`config.mk`:
```
export PLATFORM = ihp-sg13g2
export DESIGN_NAME = mem_access_sequencer
export DESIGN_NICKNAME = d
export VERILOG_FILES = /design/src/rtl/mem_access_sequencer.sv
export SDC_FILE = /design/constraint.sdc
export NUM_CORES = 1
export LEC_CHECK = 0
export BUFFER_PORTS_ARGS = -buffer_cell sg13g2_buf_2
export CAP_MARGIN = 10
export CELL_PAD_IN_SITES_DETAIL_PLACEMENT = 1
export CELL_PAD_IN_SITES_GLOBAL_PLACEMENT = 2
export CORE_UTILIZATION = 32
export CTS_BUF_LIST = sg13g2_buf_16
export CTS_CLUSTER_DIAMETER = 30
export DETAILED_ROUTE_END_ITERATION = 8
export PLACE_DENSITY_LB_ADDON = 0.1
export SLEW_MARGIN = 20
export SYNTH_ARGS = -nofsm -noshare
export SYNTH_HDL_FRONTEND = slang
export SYNTH_SLANG_ARGS = --single-unit
```
`constraint.sdc`:
```
create_clock -name clk -period 1 [get_ports clk]
set_input_delay 0.2 -clock clk [delete_from_list [all_inputs] [get_ports clk]]
set_output_delay 0.2 -clock clk [all_outputs]
set_load 0.02 [all_outputs]
```
`src/rtl/mem_access_sequencer.sv`:
```
// mem_access_sequencer: sequences FETCH/PUSH/POP/JUMP strobes for the PC/SP/memory block and tracks stack depth
module mem_access_sequencer #(
  parameter int STACK_DEPTH = 16,
  parameter int DEPTH_W     = 5
) (
  input  logic               clk,
  input  logic               rst_n,
  input  logic               req,
  input  logic [1:0]         op,
  input  logic [1:0]         src_sel,
  input  logic               jmp_sel,
  output logic               busy,
  output logic               done,
  output logic               pop_valid,
  output logic               err,
  output logic [DEPTH_W-1:0] depth,
  output logic               PCWrite,
  output logic               SPWrite,
  output logic               InstWrite,
  output logic               MemWrite,
  output logic [2:0]         PCSrc,
  output logic [2:0]         SPSrc,
  output logic [1:0]         MemSrc,
  output logic [2:0]         MemDst
);
  typedef enum logic [3:0] {INIT, IDLE, FETCH, INCPC, PUSH_WR, PUSH_SP, POP_SP, POP_RD, JUMP, ERR} state_t;
  state_t state, nxt;
  logic [1:0] src_q;
  logic jmp_q;
  logic full, empty;
  assign full  = depth == DEPTH_W'(STACK_DEPTH);
  assign empty = depth == '0;
  // state register; reset parks the sequencer in INIT mid-operation
  always_ff @(posedge clk or negedge rst_n) begin
    if (!rst_n) state <= INIT;
    else state <= nxt;
  end
  // operand latch on acceptance and stack occupancy tracking
  always_ff @(posedge clk or negedge rst_n) begin
    if (!rst_n) begin
      src_q <= '0;
      jmp_q <= 1'b0;
      depth <= '0;
    end else begin
      if (state == IDLE && req) begin
        src_q <= src_sel;
        jmp_q <= jmp_sel;
      end
      if (state == PUSH_SP) depth <= depth + DEPTH_W'(1);
      else if (state == POP_SP) depth <= depth - DEPTH_W'(1);
    end
  end
  // next-state selection and per-state strobes; outputs held quiet while reset is asserted
  always_comb begin
    nxt       = IDLE;
    busy      = 1'b0;
    done      = 1'b0;
    pop_valid = 1'b0;
    err       = 1'b0;
    PCWrite   = 1'b0;
    SPWrite   = 1'b0;
    InstWrite = 1'b0;
    MemWrite  = 1'b0;
    PCSrc     = 3'd0;
    SPSrc     = 3'd0;
    MemSrc    = 2'd0;
    MemDst    = 3'd0;
    case (state)
      IDLE:    nxt = !req ? IDLE :
                     op == 2'd0 ? FETCH :
                     op == 2'd1 ? (full ? ERR : PUSH_WR) :
                     op == 2'd2 ? (empty ? ERR : POP_SP) : JUMP;
      FETCH:   nxt = INCPC;
      PUSH_WR: nxt = PUSH_SP;
      POP_SP:  nxt = POP_RD;
      default: nxt = IDLE;
    endcase
    if (rst_n) begin
      busy = state != INIT && state != IDLE;
      case (state)
        INIT: begin
          PCWrite = 1'b1;
          PCSrc   = 3'd2;
        end
        FETCH:   InstWrite = 1'b1;
        INCPC: begin
          PCWrite = 1'b1;
          done    = 1'b1;
        end
        PUSH_WR: begin
          MemWrite = 1'b1;
          MemDst   = 3'd2;
          MemSrc   = src_q;
        end
        PUSH_SP: begin
          SPWrite = 1'b1;
          SPSrc   = 3'd1;
          done    = 1'b1;
        end
        POP_SP: begin
          SPWrite = 1'b1;
          SPSrc   = 3'd2;
        end
        POP_RD: begin
          MemDst    = 3'd2;
          pop_valid = 1'b1;
          done      = 1'b1;
        end
        JUMP: begin
          PCWrite = 1'b1;
          PCSrc   = jmp_q ? 3'd3 : 3'd1;
          done    = 1'b1;
        end
        ERR: begin
          err  = 1'b1;
          done = 1'b1;
        end
        default: ;
      endcase
    end
  end
endmodule

```
-- Word-level counts from Yosys, hierarchy flattened
Index checks and enable logic that the tools add are counted.
- output and inout port bits: 24
- bits in registers: 12
- bits of input ports: 8
- reduce and logical (&&, ||, !) cells: 11
- eq/ne operators: 13
- $add $sub $neg: 2
- muxes and demuxes: 33
- operators by type and width (operator ; count):
    $mux 4 ; 6
    $eq 4x3->1 const B ; 4
    $pmux 4 s4 ; 1
    $mux 1 ; 15
    $mux 2 ; 7
    $mux 5 ; 2
    $eq 4x2->1 const B ; 2
    $eq 4x4->1 const B ; 2
    $pmux 2 s2 ; 2
    $add 5x1->5 const B ; 1
    $eq 5x5->1 const B ; 1
    $logic_not 5->1 ; 1
    $reduce_or 5->1 ; 1
    $sub 5x1->5 const B ; 1
    $eq 4x1->1 const B ; 1
    $logic_not 4->1 ; 1
    $ne 4x1->1 const B ; 1
    $reduce_bool 4->1 ; 1
    $reduce_or 2->1 ; 2
    $reduce_or 3->1 ; 1
    $eq 2x1->1 const B ; 1
    $eq 2x2->1 const B ; 1
    $logic_and 1x1->1 ; 2
    $logic_not 2->1 ; 1
    $reduce_bool 2->1 ; 1

-- Logic depth before layout (Yosys ltp)
Gate-level depths: netlist of run 1.
- depth in word-level cells: 7
- depth in mapped cells: 6
- depth with buffers taken out: 4

-- Worst setup path after synthesis of run 1
No wires, ideal clock.
- path type: flip-flop to output port
- start point: register state[2]
- end point: output MemSrc[0]
- arrival: 0.855 ns
- stages on the path, launching flop included: 5
- setup slack: -0.055 ns
- data required time: 0.800 ns
- path through: dfrbpq_1 > nor2b_2 > nand2_2 > nor2b_1 > and2_1
- longest elaborated chain between the ends: 3
- ends and longest elaborated chain (what ; RTL line ; source):
    from (decl) ; 27 ; state_t state, nxt;
    from (signal assigned) ; 36 ; else state <= nxt;
    $eq 4x3->1 ; 80 ; case (state)
    $mux 2 ; 80 ;
    $mux 2 ; 78 ; if (rst_n) begin
    to (decl) ; 23 ; output logic [1:0] MemSrc,
No other way between the ends.

-- Worst setup path after layout of run 1
Same ends and word-level chain as after synthesis.

==> metrics.txt, run 1 <==
reg2reg path depth 7; WP buf/inv 1; initial antenna violation count 0; Antenna Cells 0; main area contributors after synthesis dfrbpq_1 (38%), mux2_1 (4.7%), a21oi_1 (4.1%); DRT antenna net count 0; largest net degree at the start of global routing 9; worst skew pair latency 120 ps; DP Wirelength 2860 um; delay-heaviest family, CP simple AND/OR/NAND/NOR gates; Core ar. 4410 um^2; first-pass GRT wire length 5710 um; Synth Warn # 1; hold_buf cts 0; Min-Delay Path Class in2reg; setup violators final 4; residual DRC count 0; register bit count reported by yosys 12; Synth Instances 96; CP cell instances nor2b_2, nand2_2, nor2b_2, and2_1, buf_8; fillcell total 308; clock sinks 12; Critical Path Max Stage Delay 190 ps; Worst slew margin 91.1%; PwrDens 1400 nW/um^2; Area Growth Syn to Fin 46.9%; CTS Buf Count 3; post-synthesis sequential area ratio 38.2%; via-per-instance ratio 5.28; fraction of layout cells with a size suffix above 1 43.4%; Die Ht 104 um; initial drt markers 20; detailed-route wire length per cell 23.6 um; remaining global-route overflow 0; DRT Wirelength 3750 um; crit end category primary output; worst-margin pin slew 224 ps; hold_ws 282 ps; initial core utilization 34.9%; Final Hold Viols 0; Startpoint Class flop; max-cap viol count 0; most used cell along the critical path nor2b_2; Synth cell types 33; Ports 32; Pwr Total 0.00317 W; Clk pin slew, worst setup/hold paths 20 ps; Core Util, Final 51.3%; pre-CTS setup slack 5.57 ps; vias after detailed routing 839; status complete, but fails checks; failing checks setup timing; fmax 0.984 GHz; Final GP Congestion 0.475; Setup Skew 0.354 ps; crit path DAT 820 ps; Synth area leader dfrbpq_1; PortBufs 27; Well Taps 0; Max Transition Viols Final 0; Hold Startpoint src_sel[0]; RSZ-0062 raised after global routing yes; hold-critical path endpoint src_q[0]$_DFFE_PN0P_; syn avg cell area 16.0 um^2; critical path required time 800 ps; Worst path slowest cell dfrbpq_2; die width 104 um; IR drop worst, VDD 10.4 mV; worst setup margin -16.5 ps; maximum net fanout on the critical path 3; Initial DRT Pass Iterations 4; top post-synthesis cells by count dfrbpq_1 (12), a21oi_1 (7), nor2_1 (7), o21ai_1 (7); CTS Buffer Depth 2; max-fanout violation count 0; top cell type's share of synthesized area 38.2%; minimum clock period 1020 ps; number of H-tree levels 1; CTS root buf buf_16; leakage 137 nW; number of global-route vias before repair 889; R2R Path Start state[0]$_DFF_PN0_; Multi-input gate area 836 um^2; RR Endpoint depth[1]$_DFFE_PN0P_; kind of critical path reg2out; Reg area 595 um^2; mapped cell area 1540 um^2; period utilization 102%; Primary FF master, synth dfrbpq_1; area of the die 10,900 um^2; TritonCTS clock tree built; overall routing resource usage 4.75%; Worst Hold Depth 2; Final Net Count 169; r2r setup slk 30 ps; row count 17; count leader, synth dfrbpq_1
cell families after synthesis:
kind of cell | share of synthesized area, %
XOR/XNOR | 4.72
flip-flops | 38.2
AO/OA/AOI/OAI | 10.8
AND/OR/NAND/NOR | 30.8
other | 0.472
multiplexers | 4.72
buffers and inverters | 10.3
placed cells by master, fill, tap and decap left out:
cell,synthesis,final
buf_2,0,36
buf_16,1,3
nor3_2,0,2
nor4_2,1,2
xnor2_1,4,4
a21oi_2,1,3
nor2b_2,2,4
xor2_1,1,1
and2_1,4,4
inv_1,4,4
nand2_2,1,1
buf_1,4,22
nand2_1,1,1
nor2_1,7,5
dfrbpq_2,0,4
nand3_1,4,4
buf_4,1,1
o21ai_1,7,7
tielo,1,4
and4_1,1,1
and4_2,1,1
a21o_1,2,2
nor2b_1,4,2
a21oi_1,7,5
nand2b_1,2,2
or2_1,1,1
buf_8,2,6
nand2b_2,3,3
nor3_1,4,2
nand3b_1,4,4
nor2_2,1,3
dfrbpq_1,12,8
or3_1,1,1
or4_1,1,1
nor4_1,2,1
mux2_1,4,4
routing by layer:
layer	wire, um	track usage [%]
Metal2	2300	12.9
Metal3	1440	6.90
Metal4	10	0
Metal5	0	0
how the worst max path moves through the flow:
stage                           endpoint  cells after the start                from  slack [ps]
global placement    depth[2]$_DFFE_PN0P_                      5  state[2]$_DFF_PN0_          30
global route                   MemSrc[0]                      5  state[2]$_DFF_PN0_         -80
detailed placement  depth[2]$_DFFE_PN0P_                      5  state[2]$_DFF_PN0_           6
CTS                                 done                      5  state[1]$_DFF_PN0_         -30
finish                         MemSrc[0]                      5  state[2]$_DFF_PN0_         -20
floorplan                      MemSrc[0]                      4  state[2]$_DFF_PN0_          40
per-stage QoR:
stage / setup TNS [ps] / cell area [um^2] / std cells
after floorplan: 0 / 1560 / 99
after global placement: 0 / 1800 / 135
after detailed placement: 0 / 1800 / 135
after CTS: -54.1 / 2080 / 150
after global routing: -778 / 2260 / 159
final: -41.4 / 2260 / 159
state kept, by name, summed over array words and instances (netlist names):
signal  count
jmp_q       1
state       4
depth       5
src_q       2
area by class of cell:
cell class / instances / share of cell area (%)
Timing Repair Buffer: 65 / 28.4
Sequential cell: 12 / 26.3
Inverter: 4 / 0.963
Tie cell: 4 / 1.28
Multi-Input combinational cell: 71 / 37.0
Clock buffer: 3 / 6.02
repair_timing:
action | 4_1_cts | 5_1_grt
resized for setup | 13 | 22
endpoints found under the hold margin | 0 | 0
pin swaps | 6 | 12
setup endpoints to repair | 12 | 19
setup buffers | 12 | 9
where the power goes:
| group | internal [W] | switching (W) |
|---|---|---|
| clock | 0.000436 | 0.000130 |
| sequential | 0.000967 | 0.000184 |
| combinational | 0.000783 | 0.000667 |
Note: power is estimated with default switching activity, not from simulation.
==> run 2, diff against run 1 <==
Settings changed: CAP_MARGIN 10 to 15, GPL_TIMING_DRIVEN set to 0.
Clock period 1 ns to 1.1 ns, I/O delays scaled along.
==> run 2 against run 1 <==
  * The flow now finishes without violations
  * Count of clock-buffer cells in the layout stayed put
  * Via count fell by 3.9%
  * Register-to-register slack better by 30 ps
  * Die area stayed put
  * Sequential power shrank 11%
  * Utilization decreased by 0.74 points
  * Largest power group unchanged
  * Total power is 12% lower
==> metrics.txt, run 2 (same netlist as run 1, synthesis figures left out) <==
status complete, no violations; largest net degree at the start of global routing 9 (unchanged); RSZ-0062 raised after global routing yes; residual DRC count 0 (unchanged); final cell count without fillers 148 (-6.9%); period utilization 99.4%; DRT Wirelength 3680 um (-1.9%); most common cell after layout, fill and taps aside buf_2; Final Net Count 158 (-6.5%); Area Growth Syn to Fin 44.8%; via-per-instance ratio 5.45 (+3.2%); kind of critical path reg2out; wire length on Metal4 9 um (-10%); CP cell instances buf_16, buf_1, nor2b_2, mux2_1, and2_1, buf_2; PortBufs 27 (unchanged); row count 17 (unchanged); vias after detailed routing 806 (-3.9%); Regs by FF count depth x5, state x4, src_q x2; Ports 32 (unchanged); fmax 0.914 GHz; IR drop worst, VDD 11.8 mV (+13%); area of the die 10,900 um^2 (unchanged); Placed Area 1860 um^2 (+3.2%); Core Util, Final 50.5% (-0.74 points); Well Taps 0 (unchanged); first-pass GRT wire length 5850 um (+2.4%); setup violators final 0 (-4); DRT Metal2 WL 2270 um (-1.4%); critical path required time 880 ps (+80 ps); CTS root buf buf_16; Min-Delay Path Class in2reg; worst-margin pin slew 234 ps (+9.90 ps); initial drt markers 42 (+110%); setup total negative slack 0 ps (+41.4 ps); hold_buf cts 0 (unchanged); Startpoint Class flop; initial antenna violation count 0 (unchanged); Max Transition Viols Final 0 (unchanged); Worst path slowest cell dfrbpq_2; Metal3 WL 1410 um (-2.6%); Pwr Total 0.00280 W (-12%); Final Hold Viols 0 (unchanged); most frequent cells in the layout buf_2 (26), buf_1 (18), dfrbpq_1 (9), a21oi_1 (7), o21ai_1 (7); final instance area 2230 um^2 (-1.4%); clock sinks 12 (unchanged); Initial DRT Pass Iterations 4 (unchanged); max-fanout violation count 0 (unchanged); Critical Path Max Stage Delay 200 ps (about the same); PwrDens 1250 nW/um^2 (-10%); Antenna Cells 0 (unchanged); DP Wirelength 2840 um (-0.40%); CTS Buf Count 3 (unchanged); placed insts 133 (-1.5%); max-cap viol count 0 (unchanged); minimum clock period 1090 ps; crit end category primary output; CTS Buffer Depth 2 (unchanged); number of global-route vias before repair 879 (-1.1%); remaining global-route overflow 0 (unchanged); fraction of layout cells with a size suffix above 1 39.2% (-4.2 points); overall routing resource usage 4.91% (+0.16 points); leakage 140 nW (+1.7%); Clk pin slew, worst setup/hold paths 20 ps (about the same); Die Ht 104 um (unchanged); Setup Skew 0.897 ps (+0.543 ps); die width 104 um (unchanged); worst skew pair latency 120 ps (about the same); Worst slew margin 90.7% (-0.39 points); initial core utilization 34.9% (unchanged); crit path DAT 870 ps (+50 ps); TritonCTS clock tree built; DRT antenna net count 0 (unchanged); maximum net fanout on the critical path 6 (+3); detailed-route wire length per cell 24.9 um (+5.4%); Core ar. 4410 um^2 (unchanged); Biggest register depth; number of H-tree levels 1 (unchanged); number of flip-flops in the largest register 5 (unchanged); Final GP Congestion 0.515 (+8.4%)
[run 2: cell count changes in the layout (fill, tap and decap cells not counted), moves of 2 or more]
| cell | change |
|---|---|
| buf_2 | -10 |
| buf_1 | -4 |
| a21oi_1 | +2 |
| a21oi_2 | -2 |
| buf_16 | +2 |
[run 2: metrics by stage]
stage	hold WS (ps)	worst slack [ps]
final	296	6.41
after global routing	300	-71.8
after CTS	291	-6.69
after detailed placement	312	-225
after global placement	309	-71.9
after floorplan	298	25.3
[run 2: repair_timing]
action                                 in CTS  in global routing
pin swaps                                   5                  4
gates cloned                                0                  0
setup buffers                              10                  5
endpoints found under the hold margin       0                  0
resized for setup                          22                  7
setup endpoints to repair                  18                 14
[run 2: final timing paths]
kind | startpoint | endpoint | slack [ps] | cells after the start
worst max-delay path | state[3]$_DFF_PN0_ | done | 6 | 6
worst min-delay path | src_sel[0] | src_q[0]$_DFFE_PN0P_ | 300 | 2
worst max register to register | state[3]$_DFF_PN0_ | state[2]$_DFF_PN0_ | 60 | 8
worst min register to register | src_q[0]$_DFFE_PN0P_ | src_q[0]$_DFFE_PN0P_ | 310 | 1
max in group asynchronous | rst_n | src_q[1]$_DFFE_PN0P_ | 480 | 2
min in group asynchronous | rst_n | state[2]$_DFF_PN0_ | 320 | 1
[run 2: power breakdown]
group	switching, W	internal, W
clock network	0.000129	0.000397
logic	0.000567	0.000678
registers	0.000149	0.000876
total	0.000845	0.00195
[run 2: layer usage]
| metal | part of all wire [%] | global-route usage, % |
|---|---|---|
| Metal5 | 0 | 0 |
| Metal4 | 0.24 | 0 |
| Metal3 | 38 | 6.60 |
| Metal2 | 62 | 14.0 |
[run 2: worst max-delay path, delay by kind of cell (launching register included)]
kind                   cells  cell delay (ps)
buffers and inverters      3              280
flip-flops                 1              200
AND/OR/NAND/NOR            2              170
multiplexers               1              110
[run 2: layout make-up]
class                           count  area (um^2)
Fill cell                         316         2180
Tie cell                            4         29.0
Timing Repair Buffer               48          561
Inverter                            4         21.8
Sequential cell                    12          593
Clock buffer                        3          136
Buffer                              6         67.1
Multi-Input combinational cell     71          820
==> run 3, diff against run 2 <==
Settings changed: BUFFER_PORTS_ARGS -buffer_cell sg13g2_buf_2 to not set, CORE_UTILIZATION 32 to 38, DONT_BUFFER_PORTS set to 1, SETUP_SLACK_MARGIN set to 0.5, TNS_END_PERCENT set to 100.
==> run 3 against run 2 <==
  * The run now ends with setup timing unresolved
  * Die area shrank 11%
  * Via count shrank 2.7%
  * Sequential power grew 7%
  * Sequential cell count is the same
  * Critical path depth shrank 1
  * Design area grew 1.9%
  * Largest cell class unchanged
  * Largest power group unchanged
==> metrics.txt, run 3 (same netlist as run 1, synthesis figures left out) <==
fillcell total 238 (-25%); clock sinks 12 (unchanged); max-cap viol count 0 (unchanged); Antenna Cells 0 (unchanged); vias after detailed routing 784 (-2.7%); row count 16 (-1); pre-CTS setup slack -134 ps (+90.9 ps); Final Hold Viols 0 (unchanged); hold_ws 196 ps (-99.9 ps); first-pass GRT wire length 5490 um (-6.2%); Biggest register depth; worst setup margin -26.3 ps (-32.7 ps); IR drop worst, VDD 6.01 mV (-49%); Max Transition Viols Final 0 (unchanged); maximum net fanout on the critical path 6 (unchanged); area of the die 9730 um^2 (-11%); Final GP Congestion 0.467 (-9.3%); initial drt markers 45 (+7.1%); Setup Skew 1.91 ps (+1.01 ps); DRT Wirelength 3750 um (+1.9%); fmax 0.888 GHz (-2.9%); via-per-instance ratio 5.68 (+4.3%); DRT Metal2 WL 1980 um (-13%); initial antenna violation count 0 (unchanged); CTS Buf Count 3 (unchanged); Ports 32 (unchanged); DP Wirelength 2430 um (-15%); DRT antenna net count 0 (unchanged); Initial DRT Pass Iterations 4 (unchanged); die width 98.6 um (-5.5%); critical path required time 880 ps (about the same); CTS Buffer Depth 2 (unchanged); PortBufs 0 (-100%); kind of critical path reg2out; most frequent cells in the layout buf_1 (27), dfrbpq_2 (9); minimum clock period 1130 ps (+32.7 ps); Core Util, Final 59.2% (+8.7 points); worst skew pair latency 120 ps (about the same); fraction of layout cells with a size suffix above 1 42.0% (+2.8 points); Area Growth Syn to Fin 47.5%; leakage 106 nW (-24%); placed insts 103 (-23%); final cell count without fillers 138 (-6.8%); residual DRC count 0 (unchanged); Metal3 WL 1740 um (+24%); setup total negative slack -141 ps (-141 ps); number of H-tree levels 1 (unchanged); Min-Delay Path Class in2async; Well Taps 0 (unchanged); detailed-route wire length per cell 27.2 um (+9.3%); wire length on Metal4 31 um (+240%); initial core utilization 40.2% (+5.3 points); Final Net Count 147 (-7.0%); Worst slew margin 89.9% (-0.74 points); Startpoint Class flop; max-fanout violation count 0 (unchanged); remaining global-route overflow 0 (unchanged); PwrDens 1360 nW/um^2 (+8.7%); number of flip-flops in the largest register 5 (unchanged); TritonCTS clock tree built; Core ar. 3830 um^2 (-13%); status complete, but fails checks; Die Ht 98.6 um (-5.5%); Clk pin slew, worst setup/hold paths 20 ps (about the same); CTS root buf buf_16; most common cell after layout, fill and taps aside buf_1; crit end category primary output; largest net degree at the start of global routing 20 (+11); failing checks setup timing; period utilization 102% (+3.0 points); setup violators final 8 (+8); overall routing resource usage 5.30% (+0.38 points); worst-margin pin slew 252 ps (+18.4 ps); RSZ-0062 raised after global routing yes; Regs by FF count depth x5, state x4, src_q x2; number of global-route vias before repair 807 (-8.2%); crit path DAT 910 ps (+40 ps)
## run 3: report_power, final
part / total (W) / switching, W / internal (W)
clock network: 0.000542 / 0.000142 / 0.000400
logic: 0.00146 / 0.000601 / 0.000858
registers: 0.00109 / 0.000196 / 0.000898
total: 0.00310 / 0.000940 / 0.00216
## run 3: through the flow
| stage | cell area [um^2] | power [W] |
|---|---|---|
| final | 2270 | 0.00310 |
| after floorplan | 1620 | 0.00181 |
| after global placement | 1620 | 0.00195 |
| after CTS | 2150 | 0.00295 |
| after global routing | 2270 | 0.00326 |
| after detailed placement | 1650 | 0.00200 |
## run 3: area by class of cell
cell class	instances	area, um^2	area share [%]
plain buffers	8	136	6.00
clock buffers	3	136	6.00
clock inverters	1	5.44	0.240
inverters	4	21.8	0.959
multi-input cells	71	880	38.8
flip-flops and latches	12	604	26.6
tie cells	4	29.0	1.28
repair buffers	35	457	20.1
## run 3: what timing repair did
| item | CTS | global route |
|---|---|---|
| hold endpoints to repair | 0 | 0 |
| resized for setup | 30 | 9 |
| pin swaps | 22 | 18 |
| hold buffers | 0 | 0 |
| endpoints found under the setup margin | 30 | 30 |
| setup buffers | 21 | 10 |
## run 3: path summary, 6_finish.rpt
| kind | cells after the start | slack [ps] | startpoint | to |
|---|---|---|---|---|
| max | 5 | -30 | state[1]$_DFF_PN0_ | MemSrc[0] |
| min in group clk | 2 | 210 | op[0] | state[3]$_DFF_PN0_ |
| min reg2reg | 1 | 320 | src_q[0]$_DFFE_PN0P_ | src_q[0]$_DFFE_PN0P_ |
| min | 0 | 200 | rst_n | src_q[0]$_DFFE_PN0P_ |
| max reg2reg | 9 | -20 | state[3]$_DFF_PN0_ | depth[4]$_DFFE_PN0P_ |
| max in group asynchronous | 0 | 880 | rst_n | state[1]$_DFF_PN0_ |
## run 3: worst max-delay path, stage by stage (launching register included)
cell      delay, ps
dfrbpq_2        190
buf_16           80
buf_16           70
nor2_2           70
nor2b_2         200
and2_2          180
## run 3: layer usage
metal / vias to the layer above / track usage, % / share of wire (%)
Metal5: - / 0 / 0
Metal4: 0 / 0 / 0.83
Metal3: 6 / 8.36 / 46
Metal2: 363 / 13.4 / 53
Metal1: 415 / - / -
